<file path="src/rtl/st506_seek_pkg.sv">
// Shared types and default timing for the ST-506 seek sequencer.
// Timing defaults assume a 300 MHz system clock.
package st506_seek_pkg;

   typedef enum logic [2:0] {
      ST_IDLE      = 3'd0,
      ST_DIR_SETUP = 3'd1,
      ST_PULSE     = 3'd2,
      ST_GAP       = 3'd3,
      ST_SETTLE    = 3'd4,
      ST_FINISH    = 3'd5
   } seek_state_e;

   typedef enum logic [2:0] {
      ERR_NONE           = 3'd0,
      ERR_NOT_READY      = 3'd1,
      ERR_NOT_CAL        = 3'd2,
      ERR_SEEK_TIMEOUT   = 3'd3,
      ERR_TRK0_NOT_FOUND = 3'd4
   } seek_err_e;

   localparam int unsigned TIMER_W              = 32;
   localparam int unsigned DEF_CYL_W            = 11;
   localparam int unsigned DEF_DIR_SETUP_CYC    = 300;
   localparam int unsigned DEF_STEP_PULSE_CYC   = 3000;
   localparam int unsigned DEF_STEP_GAP_CYC     = 9000;
   localparam int unsigned DEF_SC_BLANK_CYC     = 64;
   localparam int unsigned DEF_SEEK_TIMEOUT_CYC = 300000000;
   localparam int unsigned DEF_RECAL_MAX_STEPS  = 2047;

   // A state that must last N cycles loads N-1: the exit decision is taken on the zero cycle.
   function automatic logic [TIMER_W-1:0] timer_span(input int unsigned cycles);
      return (cycles == 0) ? '0 : TIMER_W'(cycles - 1);
   endfunction

endpackage

</file>
<file path="src/rtl/st506_cycle_timer.sv">
// Loadable down-counter shared by every timed state of the seek sequencer.
module st506_cycle_timer
   import st506_seek_pkg::*;
(
   input  logic               clk,
   input  logic               reset,
   input  logic               load_i,
   input  logic [TIMER_W-1:0] load_val_i,
   output logic               zero_o
);

   logic [TIMER_W-1:0] count_q;

   // NOTE: sequential state uses non-blocking assignments so every flop samples pre-edge values.
   always_ff @(posedge clk or posedge reset) begin
      if (reset) begin
         count_q <= '0;
      end else if (load_i) begin
         count_q <= load_val_i;
      end else if (count_q != '0) begin
         count_q <= count_q - TIMER_W'(1);
      end
   end

   assign zero_o = (count_q == '0);

endmodule

</file>
<file path="src/rtl/st506_seek_controller.sv">
// Seek/recalibrate sequencer: generates timed step pulses, tracks the head cylinder
// and reports done/error to the command FSM.
module st506_seek_controller
   import st506_seek_pkg::*;
#(
   parameter int unsigned CYL_W            = DEF_CYL_W,
   parameter int unsigned DIR_SETUP_CYC    = DEF_DIR_SETUP_CYC,
   parameter int unsigned STEP_PULSE_CYC   = DEF_STEP_PULSE_CYC,
   parameter int unsigned STEP_GAP_CYC     = DEF_STEP_GAP_CYC,
   parameter int unsigned SC_BLANK_CYC     = DEF_SC_BLANK_CYC,
   parameter int unsigned SEEK_TIMEOUT_CYC = DEF_SEEK_TIMEOUT_CYC,
   parameter int unsigned RECAL_MAX_STEPS  = DEF_RECAL_MAX_STEPS
) (
   input  logic             clk,
   input  logic             reset,
   input  logic             cmd_seek,
   input  logic             cmd_recal,
   input  logic [CYL_W-1:0] target_cyl,
   input  logic             seek_complete,
   input  logic             at_track00,
   input  logic             drive_ready,
   output logic             step_pulse,
   output logic             step_direction,
   output logic             busy,
   output logic             done,
   output logic             error,
   output logic [2:0]       err_code,
   output logic [CYL_W-1:0] current_cyl,
   output logic             cyl_valid
);

   seek_state_e        state_q, state_d;
   seek_err_e          err_code_q, err_code_d;
   logic [CYL_W-1:0]   cyl_q, cyl_d;
   logic [CYL_W-1:0]   steps_q, steps_d;
   logic               dir_q, dir_d;
   logic               cyl_valid_q, cyl_valid_d;
   logic               recal_q, recal_d;
   logic               blank_q, blank_d;
   logic               error_q, error_d;
   logic               step_pulse_q, busy_q, done_q;
   logic               tmr_load, tmr_zero, abort;
   logic [TIMER_W-1:0] tmr_val;

   st506_cycle_timer u_timer (
      .clk        (clk),
      .reset      (reset),
      .load_i     (tmr_load),
      .load_val_i (tmr_val),
      .zero_o     (tmr_zero)
   );

   assign abort = !drive_ready &&
                  (state_q inside {ST_DIR_SETUP, ST_PULSE, ST_GAP, ST_SETTLE});

   always_comb begin
      // NOTE: every next-state value defaults to its register first, so no path infers a latch.
      state_d     = state_q;
      err_code_d  = err_code_q;
      error_d     = error_q;
      cyl_d       = cyl_q;
      steps_d     = steps_q;
      dir_d       = dir_q;
      cyl_valid_d = cyl_valid_q;
      recal_d     = recal_q;
      blank_d     = blank_q;
      tmr_load    = 1'b0;
      tmr_val     = '0;

      case (state_q)
         ST_IDLE: begin
            if (cmd_recal || cmd_seek) begin
               error_d    = 1'b0;
               err_code_d = ERR_NONE;
               recal_d    = cmd_recal;
               tmr_load   = 1'b1;
               tmr_val    = timer_span(DIR_SETUP_CYC);
               if (!drive_ready) begin
                  state_d    = ST_FINISH;
                  error_d    = 1'b1;
                  err_code_d = ERR_NOT_READY;
               end else if (cmd_recal) begin
                  dir_d       = 1'b0;
                  cyl_valid_d = 1'b0;
                  steps_d     = '0;
                  state_d     = at_track00 ? ST_SETTLE : ST_DIR_SETUP;
               end else if (!cyl_valid_q) begin
                  state_d    = ST_FINISH;
                  error_d    = 1'b1;
                  err_code_d = ERR_NOT_CAL;
               end else if (target_cyl == cyl_q) begin
                  state_d = ST_SETTLE;
               end else begin
                  dir_d   = (target_cyl > cyl_q);
                  steps_d = (target_cyl > cyl_q) ? target_cyl - cyl_q : cyl_q - target_cyl;
                  state_d = ST_DIR_SETUP;
               end
               if (state_d == ST_SETTLE) begin
                  blank_d = 1'b1;
                  tmr_val = timer_span(SC_BLANK_CYC);
               end
            end
         end
         ST_DIR_SETUP: begin
            if (tmr_zero) begin
               state_d  = ST_PULSE;
               tmr_load = 1'b1;
               tmr_val  = timer_span(STEP_PULSE_CYC);
            end
         end
         ST_PULSE: begin
            if (tmr_zero) begin
               state_d  = ST_GAP;
               tmr_load = 1'b1;
               tmr_val  = timer_span(STEP_GAP_CYC);
               steps_d  = recal_q ? steps_q + CYL_W'(1) : steps_q - CYL_W'(1);
               if (dir_q) begin
                  cyl_d = cyl_q + CYL_W'(1);
               end else if (cyl_q != '0) begin
                  cyl_d = cyl_q - CYL_W'(1);
               end
            end
         end
         ST_GAP: begin
            if (tmr_zero) begin
               tmr_load = 1'b1;
               tmr_val  = timer_span(STEP_PULSE_CYC);
               state_d  = ST_PULSE;
               if (recal_q && at_track00) begin
                  state_d = ST_SETTLE;
                  cyl_d   = '0;
               end else if (recal_q && steps_q == CYL_W'(RECAL_MAX_STEPS)) begin
                  state_d    = ST_FINISH;
                  error_d    = 1'b1;
                  err_code_d = ERR_TRK0_NOT_FOUND;
               end else if (!recal_q && steps_q == '0) begin
                  state_d = ST_SETTLE;
               end
               if (state_d == ST_SETTLE) begin
                  blank_d = 1'b1;
                  tmr_val = timer_span(SC_BLANK_CYC);
               end
            end
         end
         ST_SETTLE: begin
            // seek_complete is meaningless while the drive is still latching the last step.
            if (blank_q) begin
               if (tmr_zero) begin
                  blank_d  = 1'b0;
                  tmr_load = 1'b1;
                  tmr_val  = timer_span(SEEK_TIMEOUT_CYC);
               end
            end else if (seek_complete) begin
               state_d = ST_FINISH;
               if (recal_q) begin
                  cyl_valid_d = 1'b1;
                  cyl_d       = '0;
               end
            end else if (tmr_zero) begin
               state_d     = ST_FINISH;
               error_d     = 1'b1;
               err_code_d  = ERR_SEEK_TIMEOUT;
               cyl_valid_d = 1'b0;
            end
         end
         ST_FINISH: state_d = ST_IDLE;
         default:   state_d = ST_IDLE;
      endcase

      // Losing the drive mid-command wins over everything; a truncated pulse never counts.
      if (abort) begin
         state_d     = ST_FINISH;
         error_d     = 1'b1;
         err_code_d  = ERR_NOT_READY;
         cyl_valid_d = 1'b0;
         cyl_d       = cyl_q;
         steps_d     = steps_q;
         tmr_load    = 1'b0;
      end
   end

   always_ff @(posedge clk or posedge reset) begin
      if (reset) begin
         state_q      <= ST_IDLE;
         err_code_q   <= ERR_NONE;
         error_q      <= 1'b0;
         cyl_q        <= '0;
         steps_q      <= '0;
         dir_q        <= 1'b0;
         cyl_valid_q  <= 1'b0;
         recal_q      <= 1'b0;
         blank_q      <= 1'b0;
         step_pulse_q <= 1'b0;
         busy_q       <= 1'b0;
         done_q       <= 1'b0;
      end else begin
         state_q      <= state_d;
         err_code_q   <= err_code_d;
         error_q      <= error_d;
         cyl_q        <= cyl_d;
         steps_q      <= steps_d;
         dir_q        <= dir_d;
         cyl_valid_q  <= cyl_valid_d;
         recal_q      <= recal_d;
         blank_q      <= blank_d;
         step_pulse_q <= (state_d == ST_PULSE);
         busy_q       <= (state_d inside {ST_DIR_SETUP, ST_PULSE, ST_GAP, ST_SETTLE});
         done_q       <= (state_d == ST_FINISH);
      end
   end

   assign step_pulse     = step_pulse_q;
   assign step_direction = dir_q;
   assign busy           = busy_q;
   assign done           = done_q;
   assign error          = error_q;
   assign err_code       = err_code_q;
   assign current_cyl    = cyl_q;
   assign cyl_valid      = cyl_valid_q;

endmodule

</file>
<file path="config.mk">
export PLATFORM = ihp-sg13g2
export DESIGN_NAME = st506_seek_controller
export DESIGN_NICKNAME = d
export VERILOG_FILES = /design/src/rtl/st506_seek_pkg.sv /design/src/rtl/st506_cycle_timer.sv /design/src/rtl/st506_seek_controller.sv
export SDC_FILE = /design/constraint.sdc
export NUM_CORES = 1
export LEC_CHECK = 0
export ABC_AREA = 1
export BUFFER_PORTS_ARGS = -buffer_cell sg13g2_buf_4
export CAP_MARGIN = 20
export CORE_MARGIN = 20
export CORE_UTILIZATION = 57
export CTS_CLUSTER_SIZE = 6
export DETAILED_ROUTE_END_ITERATION = 12
export GPL_ROUTABILITY_DRIVEN = 0
export MAX_ROUTING_LAYER = Metal4
export PLACE_DENSITY_LB_ADDON = 0.15
export SETUP_SLACK_MARGIN = 0.3
export SYNTH_ARGS = -nofsm -noshare
export SYNTH_HDL_FRONTEND = slang
export SYNTH_SLANG_ARGS = --single-unit
export TNS_END_PERCENT = 20
</file>
<file path="constraint.sdc">
create_clock -name clk -period 4.9 [get_ports clk]
set_clock_uncertainty 0.15 [all_clocks]
set_input_delay 0.245 -clock clk [delete_from_list [all_inputs] [get_ports clk]]
set_output_delay 0.245 -clock clk [all_outputs]
set_load 0.05 [all_outputs]
</file>
==> reports/metrics.csv, run 1 <==
stage,metric,value,unit
outcome,status,"finished, violations left",
outcome,violated checks,fanout limit,
sta,RSZ-0062 raised after global routing,no,
critical_path,critical path depth,17,
die,row count,32,
critical_path,Worst setup EP type,flip-flop,
route,First DRT Iteration DRCs,284,
logic_synthesis,count of different cell masters after synthesis,31,
sta,fin crit share,58.5,%
critical_path,flop2flop setup slack,2030,ps
sta,relative slew slack,78.2,%
place,Final HPWL DP,14200,um
logic_synthesis,"Avg Cell Area, Syn",12.3,um2
critical_path,worst-path fanout max,8,
logic_synthesis,XOR/XNOR share of the synthesized area,6.58,%
logic_synthesis,YS warnings,1,
cts,Worst-path clk slew,30,ps
critical_path,crit path buf inv count,3,
route,DR vias,5070,
final_layout,design area,0.0101,mm2
sta,final hold violation count,0,
critical_path,Crit path largest cell delay,280,ps
final_layout,fraction of layout cells with a size suffix above 1,8.74,%
global_route,number of global-route vias before repair,4897,
route,remaining antenna violation count,0,
logic_synthesis,Mapped Area,0.00904,mm2
final_layout,# diodes,0,
logic_synthesis,Compound-Gate Fraction of Synth Area,16.0,%
die,core area,0.0152,mm2
power_and_ir_drop,Max IR drop VDD,3700,uV
final_layout,most frequent cells in the layout,"117 x nand2_1, 116 x inv_1, 84 x nor2_1",
cts,CTS tree,done,
global_route,largest net degree at the start of global routing,17,
place,Placed Area,0.00960,mm2
flow_run,max cap viols,0,
logic_synthesis,post-synth top area share,36.8,%
critical_path,r2r worst-path depth,17,
critical_path,CP startpoint kind,flip-flop,
logic_synthesis,mux cell area share after synthesis,0.401,%
logic_synthesis,Simple-Gate Fraction of Synth Area,31.5,%
critical_path,Critical R2R Capture,u_timer.count_q[21]$_DFFE_PP0P_,
critical_path,Worst setup startpoint,u_timer.count_q[1]$_DFFE_PP0P_,
sta,setup TNS,0,ps
place,Buffers on Ports,37,
critical_path,arrival time worst endpoint,2910,ps
final_layout,Syn-to-layout area delta,11.4,%
logic_synthesis,Yosys top cell by area,dfrbpq_1,
power_and_ir_drop,Total Power,2.34,mW
logic_synthesis,"Seq/Total Area, Yosys",36.8,%
route,Residual DRC,0,
logic_synthesis,number of synthesized register bits,68,
final_layout,# nets final,820,
place,placed cell count,782,
hold_path,HP Start,seek_complete,
final_layout,"commonest non-fill, non-tap cell in the layout",nand2_1,
critical_path,crit-path cells,nor3_2 > nand2b_2 > nor2_2 > nand2_2 > nor2_2 > nand4_1 > nor3_2 > nand3_1 > nor3_2 > nand3_1 > nand3_1 > nand2_2 > buf_1 > nand2_1 > inv_2 > buf_1 > a21oi_1,
logic_synthesis,largest family of logic cells by synthesized area,simple AND/OR/NAND/NOR gates,
sta,final setup fails,0,
final_layout,non-filler instance count after layout,812,
die,I/O pin total,38,
die,die height,166,um
critical_path,crit path capture,u_timer.count_q[21]$_DFFE_PP0P_,
route,routed length per instance,21.9,um
critical_path,Crit Path Category,flip-flop to flip-flop,
global_route,first-pass GRT wire length,29700,um
critical_path,worst r2r src,u_timer.count_q[1]$_DFFE_PP0P_,
sta,max-fanout violation count,1,
sta,Worst Tran Pin Value,546,ps
die,die area,0.0275,mm2
cts,CTS Buffer Depth,2,
sta,fin crit period,2870,ps
route,final wirelength,17800,um
hold_path,Hold Crit Class,primary input to flip-flop,
final_layout,fin util,66.2,%
global_route,total track usage,12.4,%
route,DRT Pass-1 Iters,4,
global_route,gr ovfl total,0,
cts,Clock Sinks,68,
die,Initial Util,59.4,%
logic_synthesis,Synth area leaders,"dfrbpq_1 37%, nand2_1 9.4%, o21ai_1 7.2%, a21oi_1 6.8%, nor2_1 6.7%",
cts,worst skew pair latency,330,ps
critical_path,CP top delay family,simple AND/OR/NAND/NOR gates,
cts,CTS H-tree lvls,4,
logic_synthesis,syn nets,755,
cts,post-CTS setup repair buffer count,0,
cts,root buffer cell,buf_4,
critical_path,cell at the slowest stage of the critical path,nor3_2,
route,DR vias/cell,6.24,
die,Die W,166,um
sta,fin. max-slew vios,0,
power_and_ir_drop,Leak,372,nW
power_and_ir_drop,ratio of total power to cell area,232,mW/mm2
global_route,initial antenna violation count,0,
sta,FMAX,0.349,GHz
die,# Taps,0,
critical_path,Worst Path Required,4940,ps
logic_synthesis,cell count after synthesis,737,
cts,Num CTS Buffers,17,
kinds of logic (layout without fill, tap and decap cells):
logic type                count (synthesis)  after routing
AOI/OAI and AO/OA                       155            155
xor gates and xnor gates                 41             41
buffers and inverters                   130            205
DFF                                      68             68
muxes                                     2              2
and+or+nand+nor                         341            341
worst min-delay path, delay by kind of cell:
kind                   cells  cell delay (ps)
AO/OA/AOI/OAI              1               60
buffers and inverters      3              150
AND/OR/NAND/NOR            1               70
state kept, by name, summed over array words and instances (netlist names):
register / count
blank_q: 1
busy: 1
current_cyl: 11
cyl_valid: 1
done: 1
err_code: 3
error: 1
recal_q: 1
state_q: 3
step_direction: 1
step_pulse: 1
steps_q: 11
u_timer.count_q: 32
layer usage:
layer | global-route usage, % | vias to the layer above | wire (um)
Metal3 | 13.1 | 184 | 7470
Metal2 | 23.8 | 2298 | 9400
Metal5 | - | - | 0
Metal4 | 0.0812 | 0 | 909
Metal1 | - | 2588 | -
report_power, final:
group / total [mW] / internal [mW] / switching [mW]
Combinational: 0.846 / 0.327 / 0.519
Sequential: 1.07 / 0.976 / 0.0939
Clock: 0.420 / 0.253 / 0.166
Total: 2.34 / 1.56 / 0.779
Yosys cell counts, drive strengths merged:
cell / number
nor3: 22
buf: 22
or2: 3
a221oi: 1
and2: 3
o21ai: 72
nor4: 5
inv: 108
dfrbpq: 68
nand3: 35
xor2: 11
mux2: 2
nor2b: 21
nand3b: 4
nand4: 17
or3: 2
xnor2: 30
a22oi: 10
and3: 3
a21o: 4
nand2: 123
nor2: 87
nand2b: 16
a21oi: 68
cell type report:
type | instances | area [um2]
clock inverters | 12 | 65.3
inverters | 108 | 595
fillers | 802 | 5140
repair buffers | 68 | 771
multi-input cells | 539 | 4920
clock buffers | 17 | 392
flip-flops and latches | 68 | 3330
metrics by stage:
step,setup slack [ps],hold slack (ps)
detailed placement,2100,132
floorplan,2710,114
finish,2030,79.6
global placement,2200,129
CTS,2090,59.2
global route,1790,70.9
timing repair:
| action | in CTS | in global routing |
|---|---|---|
| hold buffers | 1 | 0 |
| gates resized for setup | 0 | 0 |
| endpoints found under the hold margin | 1 | 0 |
worst min-delay path by stage:
stage               slack [ps]                         endpoint  depth (start not counted)
detailed placement         130  u_timer.count_q[31]$_DFFE_PP0P_                          1
finish                      80            cyl_valid$_DFFE_PP0P_                          5
global route                70       current_cyl[6]$_DFFE_PP0P_                          2
global placement           130  u_timer.count_q[31]$_DFFE_PP0P_                          1
floorplan                  110  u_timer.count_q[31]$_DFFE_PP0P_                          1
CTS                         60            cyl_valid$_DFFE_PP0P_                          5
Note: power is estimated with default switching activity, not from simulation.
==> run 2: changes to the inputs <==
--- a/config.mk
+++ b/config.mk
@@ -5,11 +5,11 @@
 export SDC_FILE = /design/constraint.sdc
 export NUM_CORES = 1
 export LEC_CHECK = 0
-export ABC_AREA = 1
+export ABC_AREA = 0
 export BUFFER_PORTS_ARGS = -buffer_cell sg13g2_buf_4
 export CAP_MARGIN = 20
 export CORE_MARGIN = 20
-export CORE_UTILIZATION = 57
+export CORE_UTILIZATION = 56
 export CTS_CLUSTER_SIZE = 6
 export DETAILED_ROUTE_END_ITERATION = 12
 export GPL_ROUTABILITY_DRIVEN = 0
==> constraint.sdc (replaced) <==
create_clock -name clk -period 2.5 [get_ports clk]
set_clock_uncertainty 0.15 [all_clocks]
set_input_delay 0.125 -clock clk [delete_from_list [all_inputs] [get_ports clk]]
set_output_delay 0.125 -clock clk [all_outputs]
set_load 0.05 [all_outputs]
==> run 2 against run 1 <==
The run still ends with fanout limit unresolved. Flip-flop and latch count unchanged. Largest power group unchanged. Critical endpoint is now steps_q[3]$_DFFE_PP0P_. Synthesized cell count is 3.7% lower. Sequential power rose by 88%. Synthesized area rose by 5.8%.
==> reports/metrics.csv, run 2 <==
stage,metric,value,unit
sta,fin crit period,2090,ps
global_route,largest net degree at the start of global routing,17,
logic_synthesis,"Avg Cell Area, Syn",13.5,um2
power_and_ir_drop,Max IR drop VDD,5190,uV
global_route,initial antenna violation count,0,
final_layout,fin util,66.7,%
logic_synthesis,"Seq/Total Area, Yosys",34.8,%
sta,max-fanout violation count,1,
route,routed length per instance,24.1,um
critical_path,Worst Path Required,2560,ps
logic_synthesis,Mapped Area,0.00957,mm2
final_layout,design area,0.0108,mm2
die,Die W,171,um
sta,fin. max-slew vios,0,
die,core area,0.0162,mm2
power_and_ir_drop,internal cell power,2.94,mW
critical_path,crit path capture,steps_q[3]$_DFFE_PP0P_,
sta,setup TNS,0,ps
final_layout,fraction of layout cells with a size suffix above 1,10.4,%
sta,FMAX,0.478,GHz
logic_synthesis,count of different cell masters after synthesis,39,
logic_synthesis,"count leader, synth",o21ai_1,
die,die height,171,um
global_route,gr ovfl total,0,
final_layout,# diodes,0,
power_and_ir_drop,clock power share,19.2,%
route,DR vias/cell,6.56,
route,First DRT Iteration DRCs,256,
cts,worst skew pair latency,330,ps
route,remaining antenna violation count,0,
sta,relative slew slack,77.5,%
logic_synthesis,YS warnings,1,
cts,Clock Sinks,68,
outcome,status,"finished, violations left",
route,Metal3 wire len,9060,um
cts,Num CTS Buffers,17,
critical_path,Worst setup startpoint,u_timer.count_q[1]$_DFFE_PP0P_,
global_route,first-pass GRT wire length,31600,um
logic_synthesis,post-synth top area share,34.8,%
route,final wirelength,19500,um
die,# Taps,0,
place,Placed Area,0.0100,mm2
flow_run,max cap viols,0,
sta,RSZ-0062 raised after global routing,yes,
logic_synthesis,Synth Flop Type,dfrbpq_1,
critical_path,arrival time worst endpoint,2150,ps
outcome,violated checks,fanout limit,
power_and_ir_drop,net switching power,1.33,mW
sta,final hold violation count,0,
power_and_ir_drop,Seq pwr share,47.0,%
route,Residual DRC,0,
final_layout,Syn-to-layout area delta,13.1,%
logic_synthesis,cell count after synthesis,710,
sta,worst hold slack,42.1,ps
cts,CTS Buffer Depth,2,
final_layout,Largest Register,u_timer.count_q,
critical_path,Crit Path Category,flip-flop to flip-flop,
route,DR vias,5318,
die,Initial Util,59.0,%
hold_path,Hold Crit Class,primary input to flip-flop,
hold_path,HP Start,target_cyl[2],
sta,Worst Tran Pin Value,565,ps
critical_path,r2r worst-path depth,11,
global_route,total track usage,12.8,%
route,DRT Pass-1 Iters,5,
place,Final HPWL DP,14800,um
cts,root buffer cell,buf_4,
critical_path,worst r2r src,u_timer.count_q[1]$_DFFE_PP0P_,
sta,fin crit share,83.6,%
die,row count,33,
critical_path,flop2flop setup slack,410,ps
critical_path,worst-path fanout max,7,
logic_synthesis,synth cell count leaders,"96 x o21ai_1, 70 x nor2_1, 68 x dfrbpq_1",
cts,CTS H-tree lvls,4,
global_route,number of global-route vias before repair,5223,
power_and_ir_drop,switch share,31.1,%
sta,final setup fails,0,
cts,Worst-path clk slew,30,ps
logic_synthesis,Synth area leaders,"dfrbpq_1 35%, o21ai_1 9.1%, nor2_1 5.3%, nand2_1 4.6%, xnor2_1 3.9%",
power_and_ir_drop,ratio of total power to cell area,394,mW/mm2
logic_synthesis,Yosys top cell by area,dfrbpq_1,
logic_synthesis,number of synthesized register bits,68,
final_layout,most frequent cells in the layout,"96 x o21ai_1, 69 x nor2_1, 68 x dfrbpq_1, 68 x buf_1, 61 x nand2_1",
place,Buffers on Ports,37,
die,die area,0.0291,mm2
die,I/O pin total,38,
logic_synthesis,syn nets,728,
power_and_ir_drop,Leak,395,nW
critical_path,Critical R2R Capture,steps_q[3]$_DFFE_PP0P_,
route,wire length on Metal2,9510,um
cts,CTS tree,done,
final_layout,# nets final,819,
critical_path,CP startpoint kind,flip-flop,
route,DR WL Metal4,967,um
critical_path,Worst setup EP type,flip-flop,
final_layout,max reg flops,32,
final_layout,"commonest non-fill, non-tap cell in the layout",o21ai_1,
power_and_ir_drop,Logic pwr share,33.8,%
power_and_ir_drop,Total Power,4.27,mW
[run 2: cell count changes after synthesis, sizes merged, moves of 16 or more]
| cell | delta |
|---|---|
| inv | -75 |
| o21ai | +24 |
| nand2 | -60 |
| a21oi | -30 |
| nand3 | -16 |
| buf | +31 |
[run 2: layout make-up]
class                   instances  area, um2
inverters                      33        181
clock buffers                  17        392
clock inverters                12       65.3
multi-input cells             556       5570
repair buffers                125       1280
fillers                       845       5410
flip-flops and latches         68       3330
[run 2: critical path: stages, from the launching register on]
cell	delay (ps)
dfrbpq_1	200
or4_1	270
nor3_2	170
nand3_1	140
or2_1	210
a221oi_1	180
buf_2	150
buf_1	150
buf_1	140
o21ai_1	60
a22oi_1	100
o21ai_1	50
[run 2: timing repair]
item,in CTS,in global routing
hold buffers,8,0
setup buffers,2,25
setup endpoints to repair,1,45
pin swaps,1,8
gates resized for setup,0,7
cloned,0,0
hold endpoints to repair,14,0
[run 2: how the worst min path moves through the flow]
stage | depth (start not counted) | to
after floorplan | 1 | u_timer.count_q[31]$_DFFE_PP0P_
after detailed placement | 2 | err_code[0]$_DFFE_PP0P_
after global placement | 1 | u_timer.count_q[31]$_DFFE_PP0P_
after CTS | 4 | steps_q[7]$_DFFE_PP0P_
after global routing | 5 | steps_q[1]$_DFFE_PP0P_
final | 4 | steps_q[2]$_DFFE_PP0P_
[run 2: power by group through the flow]
stage / clock network (mW) / registers (mW) / logic, mW
after global placement: 0 / 2.01 / 1.36
after detailed placement: 0 / 2.02 / 1.39
after floorplan: 0 / 2.02 / 1.03
after global routing: 0.881 / 2.03 / 1.58
after CTS: 0.835 / 2.00 / 1.40
final: 0.820 / 2.01 / 1.44
[run 2: per-layer routing]
metal,global-route usage (%),part of all wire (%),up-vias
Metal1,-,-,2690
Metal2,22.2,49,2436
Metal3,15.2,46,192
Metal4,0.142,4.9,0
Metal5,-,0,-
[run 2: kinds of logic (layout without fill, tap and decap cells)]
logic type	Yosys count	count (layout)	synth area share [%]
muxes	15	15	2.84
and+or+nand+nor	322	322	30.5
DFF	68	68	34.8
AOI/OAI and AO/OA	178	178	18.5
xor gates and xnor gates	41	41	6.22
buffers and inverters	86	187	7.07
[run 2: per-stage QoR]
step	worst slack, ps	std cells
finish	409	811
global route	241	811
floorplan	426	710
detailed placement	311	747
CTS	314	786
global placement	385	747
==> run 3: changes to the inputs <==
--- a/config.mk
+++ b/config.mk
@@ -9,7 +9,7 @@
 export BUFFER_PORTS_ARGS = -buffer_cell sg13g2_buf_4
 export CAP_MARGIN = 20
 export CORE_MARGIN = 20
-export CORE_UTILIZATION = 56
+export CORE_UTILIZATION = 57
 export CTS_CLUSTER_SIZE = 6
 export DETAILED_ROUTE_END_ITERATION = 12
 export GPL_ROUTABILITY_DRIVEN = 0
==> constraint.sdc (replaced) <==
create_clock -name clk -period 2.1 [get_ports clk]
set_clock_uncertainty 0.15 [all_clocks]
set_input_delay 0.105 -clock clk [delete_from_list [all_inputs] [get_ports clk]]
set_output_delay 0.105 -clock clk [all_outputs]
set_load 0.05 [all_outputs]
==> run 3 against run 2 <==
Critical endpoint is now steps_q[5]$_DFFE_PP0P_. Hold slack lost 20 ps. Clock-buffer cell count did not move. Flip-flop and latch count unchanged. The run still ends with fanout limit unresolved. Routed wire length is 4.2% higher. First-iteration DRC count grew 35%. Global-route usage up 0.61 points. Critical path type unchanged. Cell count rose by 6.8%. Critical path depth increased by 1. Clock power grew 20%. Register-to-register slack got worse by 260 ps.
==> reports/metrics.csv, run 3 (synthesis results as in run 2) <==
stage,metric,value,unit
place,Buffers on Ports,37,
hold_path,Hold Crit Class,primary input to flip-flop,
place,Placed Area,0.0102,mm2
critical_path,arrival time worst endpoint,2020,ps
final_layout,# fillers,769,
global_route,first-pass GRT wire length,32300,um
die,die area,0.0287,mm2
sta,fin. max-slew vios,0,
die,Initial Util,59.4,%
global_route,total track usage,13.4,%
hold_path,HP Start,target_cyl[7],
final_layout,# nets final,874,
cts,Clock Sinks,68,
cts,worst skew pair latency,330,ps
cts,Worst-path clk slew,40,ps
cts,root buffer cell,buf_4,
global_route,gr ovfl total,0,
final_layout,most frequent cells in the layout,"108 x buf_1, 96 x o21ai_1, 66 x nor2_1",
final_layout,non-filler instance count after layout,866,
critical_path,flop2flop setup slack,150,ps
final_layout,Syn-to-layout area delta,19.1,%
final_layout,"commonest non-fill, non-tap cell in the layout",buf_1,
final_layout,fraction of layout cells with a size suffix above 1,13.4,%
power_and_ir_drop,ratio of total power to cell area,459,mW/mm2
die,I/O pin total,38,
sta,FMAX,0.512,GHz
route,Residual DRC,0,
hold_path,Hold EP,steps_q[7]$_DFFE_PP0P_,
power_and_ir_drop,Leak,367,nW
critical_path,Worst setup EP type,flip-flop,
critical_path,worst r2r src,current_cyl[6]$_DFFE_PP0P_,
route,DR vias/cell,6.34,
cts,CTS Buffer Depth,2,
sta,fin crit period,1950,ps
global_route,initial antenna violation count,0,
cts,CTS tree,done,
die,row count,33,
critical_path,Worst Path Required,2160,ps
critical_path,worst-path fanout max,4,
sta,RSZ-0062 raised after global routing,yes,
final_layout,Largest Register,u_timer.count_q,
outcome,violated checks,fanout limit,
route,routed length per instance,23.5,um
outcome,status,"finished, violations left",
place,placed cell count,769,
sta,max-fanout violation count,1,
flow_run,max cap viols,0,
sta,Worst Tran Pin Value,354,ps
global_route,largest net degree at the start of global routing,17,
sta,worst hold slack,22.3,ps
route,final wirelength,20400,um
sta,relative slew slack,85.9,%
critical_path,Crit Path Category,flip-flop to flip-flop,
sta,fin crit share,93.1,%
route,remaining antenna violation count,0,
die,# Taps,0,
die,core area,0.0161,mm2
critical_path,r2r worst-path depth,12,
place,Final HPWL DP,15100,um
die,die height,170,um
final_layout,# diodes,0,
final_layout,register area,0.00334,mm2
power_and_ir_drop,Max IR drop VDD,5990,uV
final_layout,max reg flops,32,
hold_path,hold path depth,4,
critical_path,CP startpoint kind,flip-flop,
sta,final hold violation count,0,
route,DRT Pass-1 Iters,5,
critical_path,Critical R2R Capture,steps_q[5]$_DFFE_PP0P_,
final_layout,design area,0.0114,mm2
cts,Num CTS Buffers,17,
cts,CTS H-tree lvls,4,
global_route,number of global-route vias before repair,5338,
final_layout,multi-input logic area,0.00565,mm2
sta,final setup fails,0,
route,First DRT Iteration DRCs,346,
die,Die W,170,um
route,DR vias,5493,
run 3: per-stage QoR:
stage               power, mW  worst slack, ps  TNS (ps)  util, %
floorplan                3.64             38.2         0        -
global placement         4.03             79.9         0     63.1
detailed placement       4.07            -3.52     -3.52     63.1
CTS                      5.15              203         0     69.4
global route             5.49             19.1         0     70.7
finish                   5.23              146         0     70.7
run 3: critical path, cell delays in order (launching register included):
cell and delay [ps]:
dfrbpq_2 200, xnor2_1 130, buf_1 100, nand4_1 150
nor4_2 170, buf_2 130, or4_1 80, buf_1 70
nand3_1 110, nand2_2 90, mux2_1 180, mux2_1 160
a21o_1 100
run 3: layer usage:
layer | up-vias | global-route usage [%] | routed length (um)
Metal5 | - | - | 0
Metal4 | 0 | 0.144 | 955
Metal3 | 171 | 16.6 | 9770
Metal2 | 2506 | 22.5 | 9640
Metal1 | 2816 | - | -
run 3: timing repair:
item | in CTS | in global routing
endpoints found under the hold margin | 12 | 0
setup buffers | 41 | 18
pin swaps | 31 | 35
hold buffers | 9 | 0
resized for setup | 21 | 21
setup endpoints to repair | 57 | 65
run 3: worst max-delay path by stage:
stage / startpoint / end / slack, ps / cells after the start
global route: current_cyl[6]$_DFFE_PP0P_ / steps_q[5]$_DFFE_PP0P_ / 20 / 12
detailed placement: current_cyl[6]$_DFFE_PP0P_ / steps_q[6]$_DFFE_PP0P_ / -4 / 9
CTS: current_cyl[6]$_DFFE_PP0P_ / steps_q[7]$_DFFE_PP0P_ / 200 / 12
finish: current_cyl[6]$_DFFE_PP0P_ / steps_q[5]$_DFFE_PP0P_ / 150 / 12
floorplan: current_cyl[6]$_DFFE_PP0P_ / steps_q[6]$_DFFE_PP0P_ / 40 / 10
global placement: current_cyl[6]$_DFFE_PP0P_ / steps_q[5]$_DFFE_PP0P_ / 80 / 9
run 3: where the power goes:
group | switching [mW] | internal, mW
clock network | 0.396 | 0.591
logic | 1.05 | 0.802
registers | 0.195 | 2.20
run 3: layout make-up:
type                            instances  area share, %
Clock inverter                         12          0.573
Sequential cell                        68           29.3
Inverter                               33           1.59
Timing Repair Buffer                  180           15.5
Clock buffer                           17           3.44
Multi-Input combinational cell        556           49.6
